===== src/rtl/sw_pe_cfg.sv =====
`default_nettype none
// ============================================================================
// Module   : sw_pe_cfg
// Purpose  : One query-symbol cell of a Smith-Waterman systolic array with
//            affine gaps. Scoring constants arrive on runtime ports, every
//            add saturates, and all score compares are signed.
//            Optional feature macro: SW_PE_MAX_TRACK_EN. When it is defined,
//            the cell also records the best V seen this pass and the
//            active-cycle index where it occurred. When it is undefined,
//            max_out and max_pos_out are tied to 0.
// Ports    : clk, rst (sync, active-high), stall (freeze all state)
//            cfg_match/cfg_mismatch/cfg_gap_open/cfg_gap_ext : signed scores
//            V_in, F_in, T_in, S_in, store_S_in, init_in     : upstream chain
//            init_V, init_E                                  : inactive loads
//            V_out, E_out, F_out, T_out, S_out,
//            store_S_out, init_out                           : downstream chain
//            max_out, max_pos_out                            : pass best score
// Revision : 1.0  initial release
// ============================================================================
module sw_pe_cfg #(
  parameter int WIDTH = 12,
  parameter int SYM_W = 2,
  parameter int POS_W = 16
) (
  input  logic                    clk,
  input  logic                    rst,
  input  logic                    stall,
  input  logic signed [WIDTH-1:0] cfg_match,
  input  logic signed [WIDTH-1:0] cfg_mismatch,
  input  logic signed [WIDTH-1:0] cfg_gap_open,
  input  logic signed [WIDTH-1:0] cfg_gap_ext,
  input  logic signed [WIDTH-1:0] V_in,
  input  logic signed [WIDTH-1:0] F_in,
  input  logic        [SYM_W-1:0] T_in,
  input  logic        [SYM_W-1:0] S_in,
  input  logic                    store_S_in,
  input  logic                    init_in,
  input  logic signed [WIDTH-1:0] init_V,
  input  logic signed [WIDTH-1:0] init_E,
  output logic signed [WIDTH-1:0] V_out,
  output logic signed [WIDTH-1:0] E_out,
  output logic signed [WIDTH-1:0] F_out,
  output logic        [SYM_W-1:0] T_out,
  output logic        [SYM_W-1:0] S_out,
  output logic                    store_S_out,
  output logic                    init_out,
  output logic signed [WIDTH-1:0] max_out,
  output logic        [POS_W-1:0] max_pos_out
);

  localparam logic signed [WIDTH-1:0] C_SCORE_MAX = {1'b0, {(WIDTH-1){1'b1}}};
  localparam logic signed [WIDTH-1:0] C_SCORE_MIN = {1'b1, {(WIDTH-1){1'b0}}};

  // Sum in WIDTH+1 bits; the two top bits disagree only on overflow, and the
  // top bit then gives the true sign, so it selects the clamp direction.
  function automatic logic signed [WIDTH-1:0] sat_add(
    input logic signed [WIDTH-1:0] a,
    input logic signed [WIDTH-1:0] b
  );
    logic signed [WIDTH:0] s;
    s = {a[WIDTH-1], a} + {b[WIDTH-1], b};
    if (s[WIDTH] != s[WIDTH-1])
      sat_add = s[WIDTH] ? C_SCORE_MIN : C_SCORE_MAX;
    else
      sat_add = s[WIDTH-1:0];
  endfunction

  function automatic logic signed [WIDTH-1:0] smax(
    input logic signed [WIDTH-1:0] a,
    input logic signed [WIDTH-1:0] b
  );
    smax = (a > b) ? a : b;
  endfunction

  logic signed [WIDTH-1:0] r_v, r_e, r_f, r_v_diag;
  logic        [SYM_W-1:0] r_t, r_s;
  logic                    r_store_s, r_init;

  logic signed [WIDTH-1:0] w_new_e, w_new_f, w_m, w_new_v;

  always_comb begin
    w_new_e = smax(sat_add(r_v, cfg_gap_open), sat_add(r_e, cfg_gap_ext));
    w_new_f = smax(sat_add(V_in, cfg_gap_open), sat_add(F_in, cfg_gap_ext));
    w_m     = sat_add(r_v_diag, (r_s == T_in) ? cfg_match : cfg_mismatch);
    // Local alignment: the score floors at zero.
    w_new_v = smax(smax('0, w_new_e), smax(w_new_f, w_m));
  end

  always_ff @(posedge clk) begin
    if (rst) begin
      r_v       <= '0;
      r_e       <= '0;
      r_f       <= '0;
      r_v_diag  <= '0;
      r_t       <= '0;
      r_s       <= '0;
      r_store_s <= 1'b0;
      r_init    <= 1'b0;
    end else if (!stall) begin
      r_t       <= T_in;
      r_init    <= init_in;
      r_store_s <= store_S_in;
      r_v_diag  <= V_in;
      if (store_S_in)
        r_s <= S_in;
      if (init_in) begin
        r_v <= w_new_v;
        r_e <= w_new_e;
        r_f <= w_new_f;
      end else begin
        // While inactive the controller preloads V/E; F keeps its value.
        r_v <= init_V;
        r_e <= init_E;
      end
    end
  end

  assign V_out       = r_v;
  assign E_out       = r_e;
  assign F_out       = r_f;
  assign T_out       = r_t;
  assign S_out       = r_s;
  assign store_S_out = r_store_s;
  assign init_out    = r_init;

`ifdef SW_PE_MAX_TRACK_EN
  typedef enum logic {IDLE = 1'b0, ACTIVE = 1'b1} state_t;

  state_t                  r_state;
  logic        [POS_W-1:0] r_pos, r_max_pos;
  logic signed [WIDTH-1:0] r_max;

  // r_state mirrors the registered init: ACTIVE for every cycle after the
  // first active cycle of a pass.
  always_ff @(posedge clk) begin
    if (rst) begin
      r_state   <= IDLE;
      r_pos     <= '0;
      r_max     <= '0;
      r_max_pos <= '0;
    end else if (!stall) begin
      case (r_state)
        IDLE: begin
          if (init_in) begin
            r_state   <= ACTIVE;
            r_pos     <= '0;
            r_max     <= w_new_v;
            r_max_pos <= '0;
          end
        end
        ACTIVE: begin
          if (init_in) begin
            r_pos <= r_pos + 1'b1;
            // Strict compare keeps the earliest position on ties.
            if (w_new_v > r_max) begin
              r_max     <= w_new_v;
              r_max_pos <= r_pos + 1'b1;
            end
          end else begin
            r_state <= IDLE;
          end
        end
        default: r_state <= IDLE;
      endcase
    end
  end

  assign max_out     = r_max;
  assign max_pos_out = r_max_pos;
`else
  assign max_out     = '0;
  assign max_pos_out = '0;
`endif

endmodule
`default_nettype wire


===== config.mk =====
export PLATFORM = ihp-sg13g2
export DESIGN_NAME = sw_pe_cfg
export DESIGN_NICKNAME = d
export VERILOG_FILES = /design/src/rtl/sw_pe_cfg.sv
export SDC_FILE = /design/constraint.sdc
export NUM_CORES = 1
export LEC_CHECK = 0
export BUFFER_PORTS_ARGS = -buffer_cell sg13g2_buf_2
export CAP_MARGIN = 20
export CORE_ASPECT_RATIO = 0.8
export CORE_MARGIN = 22
export CORE_UTILIZATION = 43
export DETAILED_ROUTE_END_ITERATION = 8
export GPL_TIMING_DRIVEN = 0
export PLACE_DENSITY_LB_ADDON = 0.08
export SLEW_MARGIN = 20
export SYNTH_ARGS = -nofsm -noshare
export SYNTH_HDL_FRONTEND = slang
export SYNTH_SLANG_ARGS = --single-unit

===== constraint.sdc =====
create_clock -name clk -period 5.3 [get_ports clk]
set_clock_uncertainty 0.05 [all_clocks]
set_input_delay 0.795 -clock clk [delete_from_list [all_inputs] [get_ports clk]]
set_output_delay 0.795 -clock clk [all_outputs]
set_load 0.02 [all_outputs]

[Word-level counts from Yosys, hierarchy flattened]
Index checks and enable logic that the tools add are counted.
Word-level totals
  output and inout bits: 70
  word-level logic and storage cells: 45
  register bits after elaboration: 54
  input bits: 105
Operators by class
  multiplexer cells: 18
  add/subtract/negate cells: 5
  bitwise operators: 1
  order comparisons: 5
  reductions and logical operators: 2
  equal/unequal tests: 6
Operators with widths (count)
  two-way mux 12 bit: 18
  adder 12 x 12 -> 13 bit: 5
  greater-than comparator 12 bit: 4
  greater-than comparator 1 x 12 -> 1 bit, first input constant: 1
  inequality test 1 bit: 5
  AND reduction 2 bit: 2
  == test 2 bit: 1
  inverter 1 bit: 1

[Logic depth before layout (Yosys ltp)]
Gate-level depths: netlist (run 1).
  word-level depth: 10
  mapped depth: 36
  gate-level depth less buffers: 23

[Worst setup path after synthesis (run 1)]
Ideal clock, no wire load.
  path kind: input-to-reg
  start: input port F_in[0]
  end: register r_v[1], in the netlist V_out[1]
  slack: 571 ps
  stages on the path: 35
  buffers on the path: 12
  arrival: 4551 ps
  required time: 5122 ps
  setup time: 128 ps
  cell sequence: buf_8 > a21o_1 > a221oi_1 > buf_4 > o21ai_1 > a21oi_2 > o21ai_1 > buf_4 > a21o_1 > buf_8 > a21o_1 > buf_2 > and2_1 > nor4_2 > a21oi_1 > a221oi_1 > buf_4 > nand2_1 > buf_8 > mux2_2 > nand4_1 > a221oi_1 > buf_8 > nor2_2 > buf_8 > buf_16 > mux2_1 > a221oi_1 > o21ai_1 > nand4_1 > a221oi_1 > buf_4 > buf_16 > mux2_1 > o21ai_1
On the way
  word-level cells in the longest chain between the ends: 10
  elaborated cells on any way between the ends: 11
  those cells by class: add/sub (1); order compare (3); eq/ne (1); mux (6)
RTL lines
  start: declaration: RTL line 33  | input logic signed [WIDTH-1:0] F_in,
  adder 12 x 12 -> 13 bit (*): RTL line 61  | s = {a[WIDTH-1], a} + {b[WIDTH-1], b};
  two-way mux 12 bit or inequality test 1 bit (tied branches): RTL line 63, 62
  two-way mux 12 bit (*): RTL line 62  | if (s[WIDTH] != s[WIDTH-1])
  greater-than comparator 12 bit: RTL line 72  | smax = (a > b) ? a : b;
  two-way mux 12 bit (*): RTL line 72
  greater-than comparator 12 bit: RTL line 72
  two-way mux 12 bit (*): RTL line 72
  greater-than comparator 12 bit: RTL line 72
  two-way mux 12 bit (*): RTL line 72
  two-way mux 12 bit (*): RTL line 106  | if (init_in) begin
  end signal: assignment: RTL line 107  | r_v <= w_new_v;
  end signal: assignment: RTL line 112  | r_v <= init_V;
  end: declaration: RTL line 75  | logic signed [WIDTH-1:0] r_v, r_e, r_f, r_v_diag;
Mark *: on every way between the ends. The rest lies on a longest branch, timed or not.
A chain may end at the register's enable or synchronous reset.

[Worst setup path in the final report (run 1)]
  start: input port V_in[3]
  end: register r_v[9], in the netlist V_out[9]
On the way
  word-level cells in the longest chain between the ends: 10
  elaborated cells on any way between the ends: 11
  those cells by class: add/sub (1); order compare (3); eq/ne (1); mux (6)
RTL lines
  start: declaration: RTL line 32  | input logic signed [WIDTH-1:0] V_in,
  adder 12 x 12 -> 13 bit (*): RTL line 61
  two-way mux 12 bit or inequality test 1 bit (tied branches): RTL line 63, 62
  two-way mux 12 bit (*): RTL line 62
  greater-than comparator 12 bit: RTL line 72
  two-way mux 12 bit (*): RTL line 72
  greater-than comparator 12 bit: RTL line 72
  two-way mux 12 bit (*): RTL line 72
  greater-than comparator 12 bit: RTL line 72
  two-way mux 12 bit (*): RTL line 72
  two-way mux 12 bit (*): RTL line 106
Marks and branches as above.

==> results.py, run 1 <==
metrics = {
    "sta": {
        "max_freq_ghz": 0.185,
        "setup_tns_ps": -574,
        "fin_ws_ps": -97.0,
        "hold_viol": 0,
        "finalCritPeriodShare_pct": 102,
        "worst_pin_slew_ps": 396,
        "slew_violations": 0,
        "max_slew_margin_pct": 84.2,
        "setup_violations": 10,
        "fin_crit_ps": 5400,
        "rsz0062_at_grt": "yes",
        "drv_fanout": 0,
    },
    "cells_and_area": {
        "n_antenna_cell": 0,
        "drive_above_1_share_pct": 17.6,
        "utilization_pct": 50.6,
        "finalNetCount": 2210,
        "area_growth_pct": 16.6,
    },
    "critical_path": {
        "crit_slowest_cell": "a221oi_1",
        "worst_ep_arrival_time_ps": 5390,
        "cp-start-kind": "input pin",
        "slowest_delay_ps": 210,
        "crit_buf_inv": 18,
        "worst-path-max-fanout": 8,
        "required_ps": 5290,
        "critPathTopFamily": "buffers and inverters",
        "worstSetupPathType": "in2reg",
        "timing.rr.start": "V_out[2]$_SDFFE_PP0N_",
        "critPathCaptureType": "flop",
        "critPathLaunch": "V_in[3]",
    },
    "min_path": {
        "hold_class": "reg2reg",
        "min_from": "F_out[4]$_SDFFE_PP0P_",
    },
    "yosys": {
        "ys_top_cells_by_area": "dfrbpq_1 13%, o21ai_1 6.9%, a21oi_1 6.7%, nor2_1 6.2%, nand2_1 5.8%",
        "synthTopCellsByCount": "174 x nor2_1, 162 x nand2_1, 155 x o21ai_1",
        "synth.top_cell.area_share_pct": 13.1,
        "yosysMostFrequentCell": "nor2_1",
        "synth_cells": 1763,
        "synth.avg_cell_area_um2": 11.5,
        "ys.flop_type": "dfrbpq_1",
        "synth_warnings": 1,
        "yosys.area.top_type": "dfrbpq_1",
        "yosysSeqAreaShare_pct": 13.1,
        "synth_area_um2": 20300,
        "yosysUniqueCellTypes": 44,
        "ys_seq_elements": 54,
    },
    "floorplan": {
        "io_pins": 175,
        "row_count": 51,
        "core_um2": 46700,
        "initial_core_util_pct": 43.4,
        "tapCellCount": 0,
        "dieWidth_um": 287,
        "dieArea_um2": 68300,
        "fp.dieH_um": 238,
    },
    "grt": {
        "grt_overflow": 0,
        "grt_pass1_wl_um": 89600,
        "antenna_found_initial": 0,
        "grt_max_degree": 9,
        "grt_usage_pct": 11.4,
        "grt_pass1_vias": 12600,
    },
    "clock_tree": {
        "cts_sinks": 54,
        "htreeDepth": 3,
        "clock-root-buffer": "buf_8",
        "postCtsHoldBufs": 0,
        "tritoncts": "built",
        "numCtsBuffers": 9,
        "clk_pin_slew_ps": 40,
        "clock_latency_ps": 200,
        "clockBufferDepth": 2,
    },
    "detailed_routing": {
        "drt-total-wl_um": 60900,
        "vias_per_cell": 6.23,
        "drtPass1Iterations": 5,
        "drt_iter0_markers": 903,
        "ant_nets": 0,
        "vias": 13100,
        "avgRoutedWirePerCell_um": 28.9,
        "drc": 0,
    },
    "run_status": {
        "violations": "setup timing",
        "status": "finished, violations left",
    },
    "place": {
        "gp_congestion": 0.534,
        "io_buffers": 100,
        "place_ws_ps": -1040,
        "dp_hpwl_um": 50600,
    },
    "job": {
        "maxCapViolations": 0,
    },
    "power_and_ir_drop": {
        "powerDensity_nw_per_um2": 151,
        "cellLeakagePower_nw": 1550,
        "ir_worst_vdd_uv": 5390,
    },
}
[path summary, 6_finish.rpt]
path	slack, ps	cells after the start	endpoint
max	-100	41	V_out[9]$_SDFFE_PP0N_
min	250	2	F_out[4]$_SDFFE_PP0P_
max reg2reg	370	36	V_out[9]$_SDFFE_PP0N_
min reg2reg	250	2	F_out[4]$_SDFFE_PP0P_
[power by group]
group          internal (W)  switching [W]
Clock              0.000127       0.000131
Sequential         0.000627      0.0000224
Combinational       0.00125        0.00141
Total               0.00200        0.00156
[repair_timing]
item,in CTS,in global routing
hold endpoints to repair,0,0
endpoints found under the setup margin,10,10
pin swaps,47,46
setup buffers,43,39
resized for setup,62,31
[final cells by class]
cell class,instances,area (um2)
Sequential cell,54,2650
Buffer,286,3390
Clock inverter,2,10.9
Timing Repair Buffer,252,2430
Multi-Input combinational cell,1372,14100
Fill cell,2990,23100
Inverter,48,263
Clock buffer,9,212
Tie cell,82,595
[cell families after synthesis]
family | share of synthesized area (%)
multiplexers | 2.73
flip-flops | 13.1
AO/OA/AOI/OAI | 23.9
AND/OR/NAND/NOR | 34.1
other | 0.0716
XOR/XNOR | 8.24
buffers and inverters | 17.9
[placed cells by master (no fill, tap or decap), drive strengths merged, types with 18 or more instances in the layout]
master  instances
nor3           38
inv            50
and2           44
dfrbpq         54
nand3          67
buf           546
mux2           30
and3           26
nor2          187
nor4           31
xor2           36
a21oi         157
xnor2          79
a221oi         48
nand4          32
o21ai         155
a22oi          58
nand2         165
nand2b         54
a21o           51
tiehi          54
nor2b          18
tielo          28
or2            42
or4            20
[worst register-to-register path, delay by kind of cell, from the launching register on]
family,cells,stage delay [ps]
compound gates,8,880
xor+xnor,1,90
buf+inv,13,1600
flops,1,210
mux,1,130
simple gates,13,1800
[through the flow]
stage          std cells  hold slack, ps  instance area [um2]  power, W
6_report            2105             254                23600   0.00356
5_1_grt             2105             272                23600   0.00379
4_1_cts             2066             256                23100   0.00337
3_5_place_dp        2013             245                22300   0.00301
3_3_place_gp        1943             238                21700   0.00294
2_1_floorplan       1843             229                20800   0.00244
[state kept, by name, indices dropped and copies added, names as in the netlist]
signal	cells
E_out	12
F_out	12
S_out	2
T_out	2
V_out	12
init_out	1
r_v_diag	12
store_S_out	1
[layer usage]
layer / share of wire [%] / GRT usage, % / wire length, um / up-vias
Metal3: 48 / 19.9 / 29000 / 414
Metal1: - / - / - / 6644
Metal2: 48 / 26.1 / 29500 / 6051
Metal4: 3.6 / 0.163 / 2200 / 14
Metal5: 0.34 / 0.0558 / 208 / -
Power figures use the tool's default switching activity.
==> inputs of run 2 (changes only) <==
--- a/config.mk
+++ b/config.mk
@@ -8,11 +8,12 @@
 export BUFFER_PORTS_ARGS = -buffer_cell sg13g2_buf_2
 export CAP_MARGIN = 20
 export CORE_ASPECT_RATIO = 0.8
-export CORE_MARGIN = 22
+export CORE_MARGIN = 20
 export CORE_UTILIZATION = 43
 export DETAILED_ROUTE_END_ITERATION = 8
 export GPL_TIMING_DRIVEN = 0
 export PLACE_DENSITY_LB_ADDON = 0.08
+export SETUP_SLACK_MARGIN = 0.05
 export SLEW_MARGIN = 20
 export SYNTH_ARGS = -nofsm -noshare
 export SYNTH_HDL_FRONTEND = slang
==> results.py, run 2 (synthesis results as in run 1) <==
metrics = {
    "run_status": {
        "status": "finished, violations left",
        "violations": "setup timing",
    },
    "clock_tree": {
        "clock-root-buffer": "buf_8",
        "postCtsHoldBufs": 0,
        "tritoncts": "built",
        "htreeDepth": 3,
        "numCtsBuffers": 9,
        "cts_sinks": 54,
        "clk_pin_slew_ps": 40,
        "clockBufferDepth": 2,
        "clock_latency_ps": 200,
    },
    "critical_path": {
        "cp.depth": 41,
        "critPathCaptureType": "flop",
        "critPathTopFamily": "buffers and inverters",
        "worst_ep_arrival_time_ps": 5440,
        "worst-path-max-fanout": 8,
        "worstSetupPathType": "in2reg",
        "crit_buf_inv": 18,
        "cp-start-kind": "input pin",
        "slowest_delay_ps": 200,
        "required_ps": 5310,
        "crit_slowest_cell": "nor4_2",
        "r2r_cells": 36,
        "cpMostUsedCell": "o21ai_1",
    },
    "detailed_routing": {
        "dr_wl_metal3_um": 28800,
        "vias": 13100,
        "avgRoutedWirePerCell_um": 28.7,
        "ant_nets": 0,
        "drc": 0,
        "drt_iter0_markers": 786,
        "metal2Wirelength_um": 28400,
        "route.metal4.wl_um": 2490,
        "vias_per_cell": 6.27,
        "drt-total-wl_um": 59900,
        "dr.max_layer_used": "Metal5",
        "drtPass1Iterations": 5,
    },
    "cells_and_area": {
        "final_cell_mix": "234 x buf_1, 178 x buf_2, 171 x nor2_1",
        "n_fill_cell": 2902,
        "multiInputGateArea_um2": 14100,
        "layout_commonest_cell": "buf_1",
        "drive_above_1_share_pct": 17.7,
        "utilization_pct": 50.9,
        "area_growth_pct": 15.0,
        "n_antenna_cell": 0,
        "finalNetCount": 2188,
        "register_area_um2": 2650,
    },
    "floorplan": {
        "tapCellCount": 0,
        "core_um2": 45800,
        "dieArea_um2": 66200,
        "io_pins": 175,
        "initial_core_util_pct": 44.2,
        "row_count": 50,
        "dieWidth_um": 283,
        "fp.dieH_um": 234,
    },
    "sta": {
        "slew_violations": 0,
        "drv_fanout": 0,
        "finalCritPeriodShare_pct": 103,
        "setup_violations": 10,
        "fin_ws_ps": -136,
        "max_freq_ghz": 0.184,
        "hold_viol": 0,
        "rsz0062_at_grt": "yes",
        "fin_crit_ps": 5440,
        "worst_pin_slew_ps": 426,
        "max_slew_margin_pct": 83.0,
    },
    "grt": {
        "grt_usage_pct": 11.6,
        "grt_pass1_wl_um": 89000,
        "antenna_found_initial": 0,
        "grt_max_degree": 9,
        "grt_pass1_vias": 12900,
        "grt_overflow": 0,
    },
    "power_and_ir_drop": {
        "cellLeakagePower_nw": 1510,
        "ir_worst_vdd_uv": 5700,
        "total_power_w": 0.00346,
        "powerDensity_nw_per_um2": 149,
    },
    "place": {
        "dp_hpwl_um": 49900,
        "io_buffers": 100,
        "gp_congestion": 0.524,
    },
    "min_path": {
        "hold_class": "reg2reg",
        "holdPathStages": 2,
    },
    "job": {
        "maxCapViolations": 0,
    },
}
## run 2: final timing paths
path	start	to	slack (ps)
max	V_in[3]	V_out[4]$_SDFFE_PP0N_	-140
min	T_out[0]$_SDFFE_PP0N_	T_out[0]$_SDFFE_PP0N_	250
max reg2reg	V_out[2]$_SDFFE_PP0N_	V_out[4]$_SDFFE_PP0N_	410
min reg2reg	T_out[0]$_SDFFE_PP0N_	T_out[0]$_SDFFE_PP0N_	250
## run 2: final cells by class
class	instances	area share, %
multi-input cells	1372	60.4
plain buffers	285	14.5
flip-flops and latches	54	11.3
repair buffers	231	9.12
tie cells	82	2.55
inverters	48	1.13
clock buffers	9	0.911
clock inverters	2	0.0467
## run 2: timing repair
action,in CTS,in global routing
endpoints found under the setup margin,10,10
pin swaps,38,41
setup buffers,35,28
resized for setup,52,27
## run 2: worst reg2reg max path, delay by kind of cell (launching register included)
kind	cells	stage delay, ps
AO/OA/AOI/OAI	9	970
XOR/XNOR	1	90
buffers and inverters	13	1540
flip-flops	1	220
multiplexers	2	350
AND/OR/NAND/NOR	11	1550
## run 2: through the flow
stage	instance area [um2]	setup WS, ps	setup TNS, ps	hold WS, ps	std cells
2_1_floorplan	20800	571	0	229	1843
3_3_place_gp	21700	-121	-647	241	1943
3_5_place_dp	22300	-881	-7610	245	2013
4_1_cts	22900	54.3	0	254	2059
5_1_grt	23300	-307	-2390	265	2083
6_report	23300	-136	-901	250	2083
## run 2: report_power, final
group / switching, W / internal, W
sequential: 0.0000218 / 0.000628
combinational: 0.00138 / 0.00118
clock: 0.000122 / 0.000127
total: 0.00153 / 0.00194
## run 2: layer usage
layer   GRT usage [%]  up-vias
Metal4          0.217       13
Metal5         0.0567        -
Metal2           26.7     5965
Metal3           20.2      493
Metal1              -     6591
==> inputs of run 3 (changes only) <==
--- a/config.mk
+++ b/config.mk
@@ -12,7 +12,6 @@
 export CORE_UTILIZATION = 43
 export DETAILED_ROUTE_END_ITERATION = 8
 export GPL_TIMING_DRIVEN = 0
-export PLACE_DENSITY_LB_ADDON = 0.08
 export SETUP_SLACK_MARGIN = 0.05
 export SLEW_MARGIN = 20
 export SYNTH_ARGS = -nofsm -noshare
==> results.py, run 3 (synthesis results as in run 1) <==
metrics = {
    "place": {
        "io_buffers": 100,
        "place_ws_ps": -962,
        "dp_hpwl_um": 49200,
        "dpl_cell_area_um2": 22300,
        "gp_congestion": 0.546,
    },
    "clock_tree": {
        "cts_sinks": 54,
        "postCtsHoldBufs": 0,
        "htreeDepth": 3,
        "clock_latency_ps": 200,
        "clk_pin_slew_ps": 50,
        "tritoncts": "built",
        "clockBufferDepth": 2,
        "numCtsBuffers": 9,
        "clock-root-buffer": "buf_8",
    },
    "power_and_ir_drop": {
        "cellLeakagePower_nw": 1490,
        "ir_worst_vdd_uv": 5890,
        "powerDensity_nw_per_um2": 149,
    },
    "critical_path": {
        "cpMostUsedCell": "buf_16",
        "required_ps": 5320,
        "worst_ep_arrival_time_ps": 5390,
        "critPathLaunch": "V_in[3]",
        "r2r_cells": 38,
        "worstSetupPathType": "in2reg",
        "worst-path-max-fanout": 8,
        "crit_slowest_cell": "a221oi_1",
        "cp-start-kind": "input pin",
        "slowest_delay_ps": 230,
        "timing.rr.start": "S_out[0]$_SDFFE_PP0P_",
        "critPathCaptureType": "flop",
    },
    "floorplan": {
        "row_count": 50,
        "dieWidth_um": 283,
        "initial_core_util_pct": 44.2,
        "fp.dieH_um": 234,
        "io_pins": 175,
        "dieArea_um2": 66200,
        "core_um2": 45800,
        "tapCellCount": 0,
    },
    "cells_and_area": {
        "layout_commonest_cell": "buf_1",
        "n_fill_cell": 2903,
        "final_cell_mix": "239 x buf_1, 182 x buf_2, 171 x nor2_1",
        "area_growth_pct": 16.8,
        "drive_above_1_share_pct": 18.1,
        "n_antenna_cell": 0,
        "utilization_pct": 51.7,
        "design_area_um2": 23700,
        "finalNetCount": 2203,
    },
    "grt": {
        "grt_pass1_vias": 12800,
        "antenna_found_initial": 0,
        "metal2_usage_pct": 26.9,
        "grt_usage_pct": 11.6,
        "grt_overflow": 0,
        "grt.metal4_usage_pct": 0.420,
        "grt_use_metal3_pct": 19.8,
        "grt_max_degree": 9,
        "top_usage_layer": "Metal2",
        "grt_pass1_wl_um": 88900,
    },
    "detailed_routing": {
        "ant_nets": 0,
        "vias_per_cell": 6.29,
        "drt_iter0_markers": 930,
        "drc": 0,
        "drtPass1Iterations": 5,
        "drt-total-wl_um": 59700,
        "vias": 13200,
        "avgRoutedWirePerCell_um": 28.5,
    },
    "job": {
        "maxCapViolations": 0,
    },
    "sta": {
        "fin_ws_ps": -69.1,
        "max_slew_margin_pct": 83.4,
        "hold_slack_ps": 253,
        "drv_fanout": 0,
        "finalCritPeriodShare_pct": 101,
        "rsz0062_at_grt": "yes",
        "max_freq_ghz": 0.186,
        "hold_viol": 0,
        "fin_crit_ps": 5370,
        "slew_violations": 0,
        "worst_pin_slew_ps": 417,
        "setup_violations": 5,
    },
    "min_path": {
        "holdPathStages": 2,
        "min_from": "T_out[0]$_SDFFE_PP0N_",
        "hold_class": "reg2reg",
    },
    "run_status": {
        "status": "finished, violations left",
        "violations": "setup timing",
    },
}
## run 3: cell type report
class                           count  area, um2  area share (%)
Buffer                            286       3410            14.4
Clock buffer                        9        212           0.897
Clock inverter                      2       10.9          0.0460
Inverter                           48        263            1.11
Multi-Input combinational cell   1372      14100            59.5
Sequential cell                    54       2650            11.2
Tie cell                           82        595            2.51
Timing Repair Buffer              245       2440            10.3
## run 3: power by group
part / internal [W] / total [W] / switching, W
clock network: 0.000127 / 0.000263 / 0.000135
logic: 0.00122 / 0.00262 / 0.00140
registers: 0.000627 / 0.000649 / 0.0000216
total: 0.00198 / 0.00353 / 0.00155
## run 3: metrics by stage
step | setup TNS [ps] | std cells | power (W)
after global placement | -217 | 1943 | 0.00292
final | -192 | 2098 | 0.00353
after CTS | 0 | 2067 | 0.00340
after global routing | -2110 | 2098 | 0.00375
after floorplan | 0 | 1843 | 0.00244
after detailed placement | -8380 | 2013 | 0.00300
## run 3: layer usage
layer	routed length, um	vias up
Metal1	-	6639
Metal4	3020	8
Metal5	81	-
Metal3	27900	517
Metal2	28700	6025
## run 3: worst paths after layout
path / end / slack (ps)
max: V_out[4]$_SDFFE_PP0N_ / -70
min: T_out[0]$_SDFFE_PP0N_ / 250
max reg2reg: V_out[4]$_SDFFE_PP0N_ / 450
min reg2reg: T_out[0]$_SDFFE_PP0N_ / 250
## run 3: timing repair
action	4_1_cts	5_1_grt
setup buffers	43	33
setup endpoints to repair	10	10
pin swaps	52	54
gates resized for setup	62	40
## run 3: critical path: cells and delay by family
family,cells,cell delay [ps]
buffers and inverters,17,1730
AOI/OAI and AO/OA,11,1440
and+or+nand+nor,9,960
muxes,2,360
xor gates and xnor gates,1,90
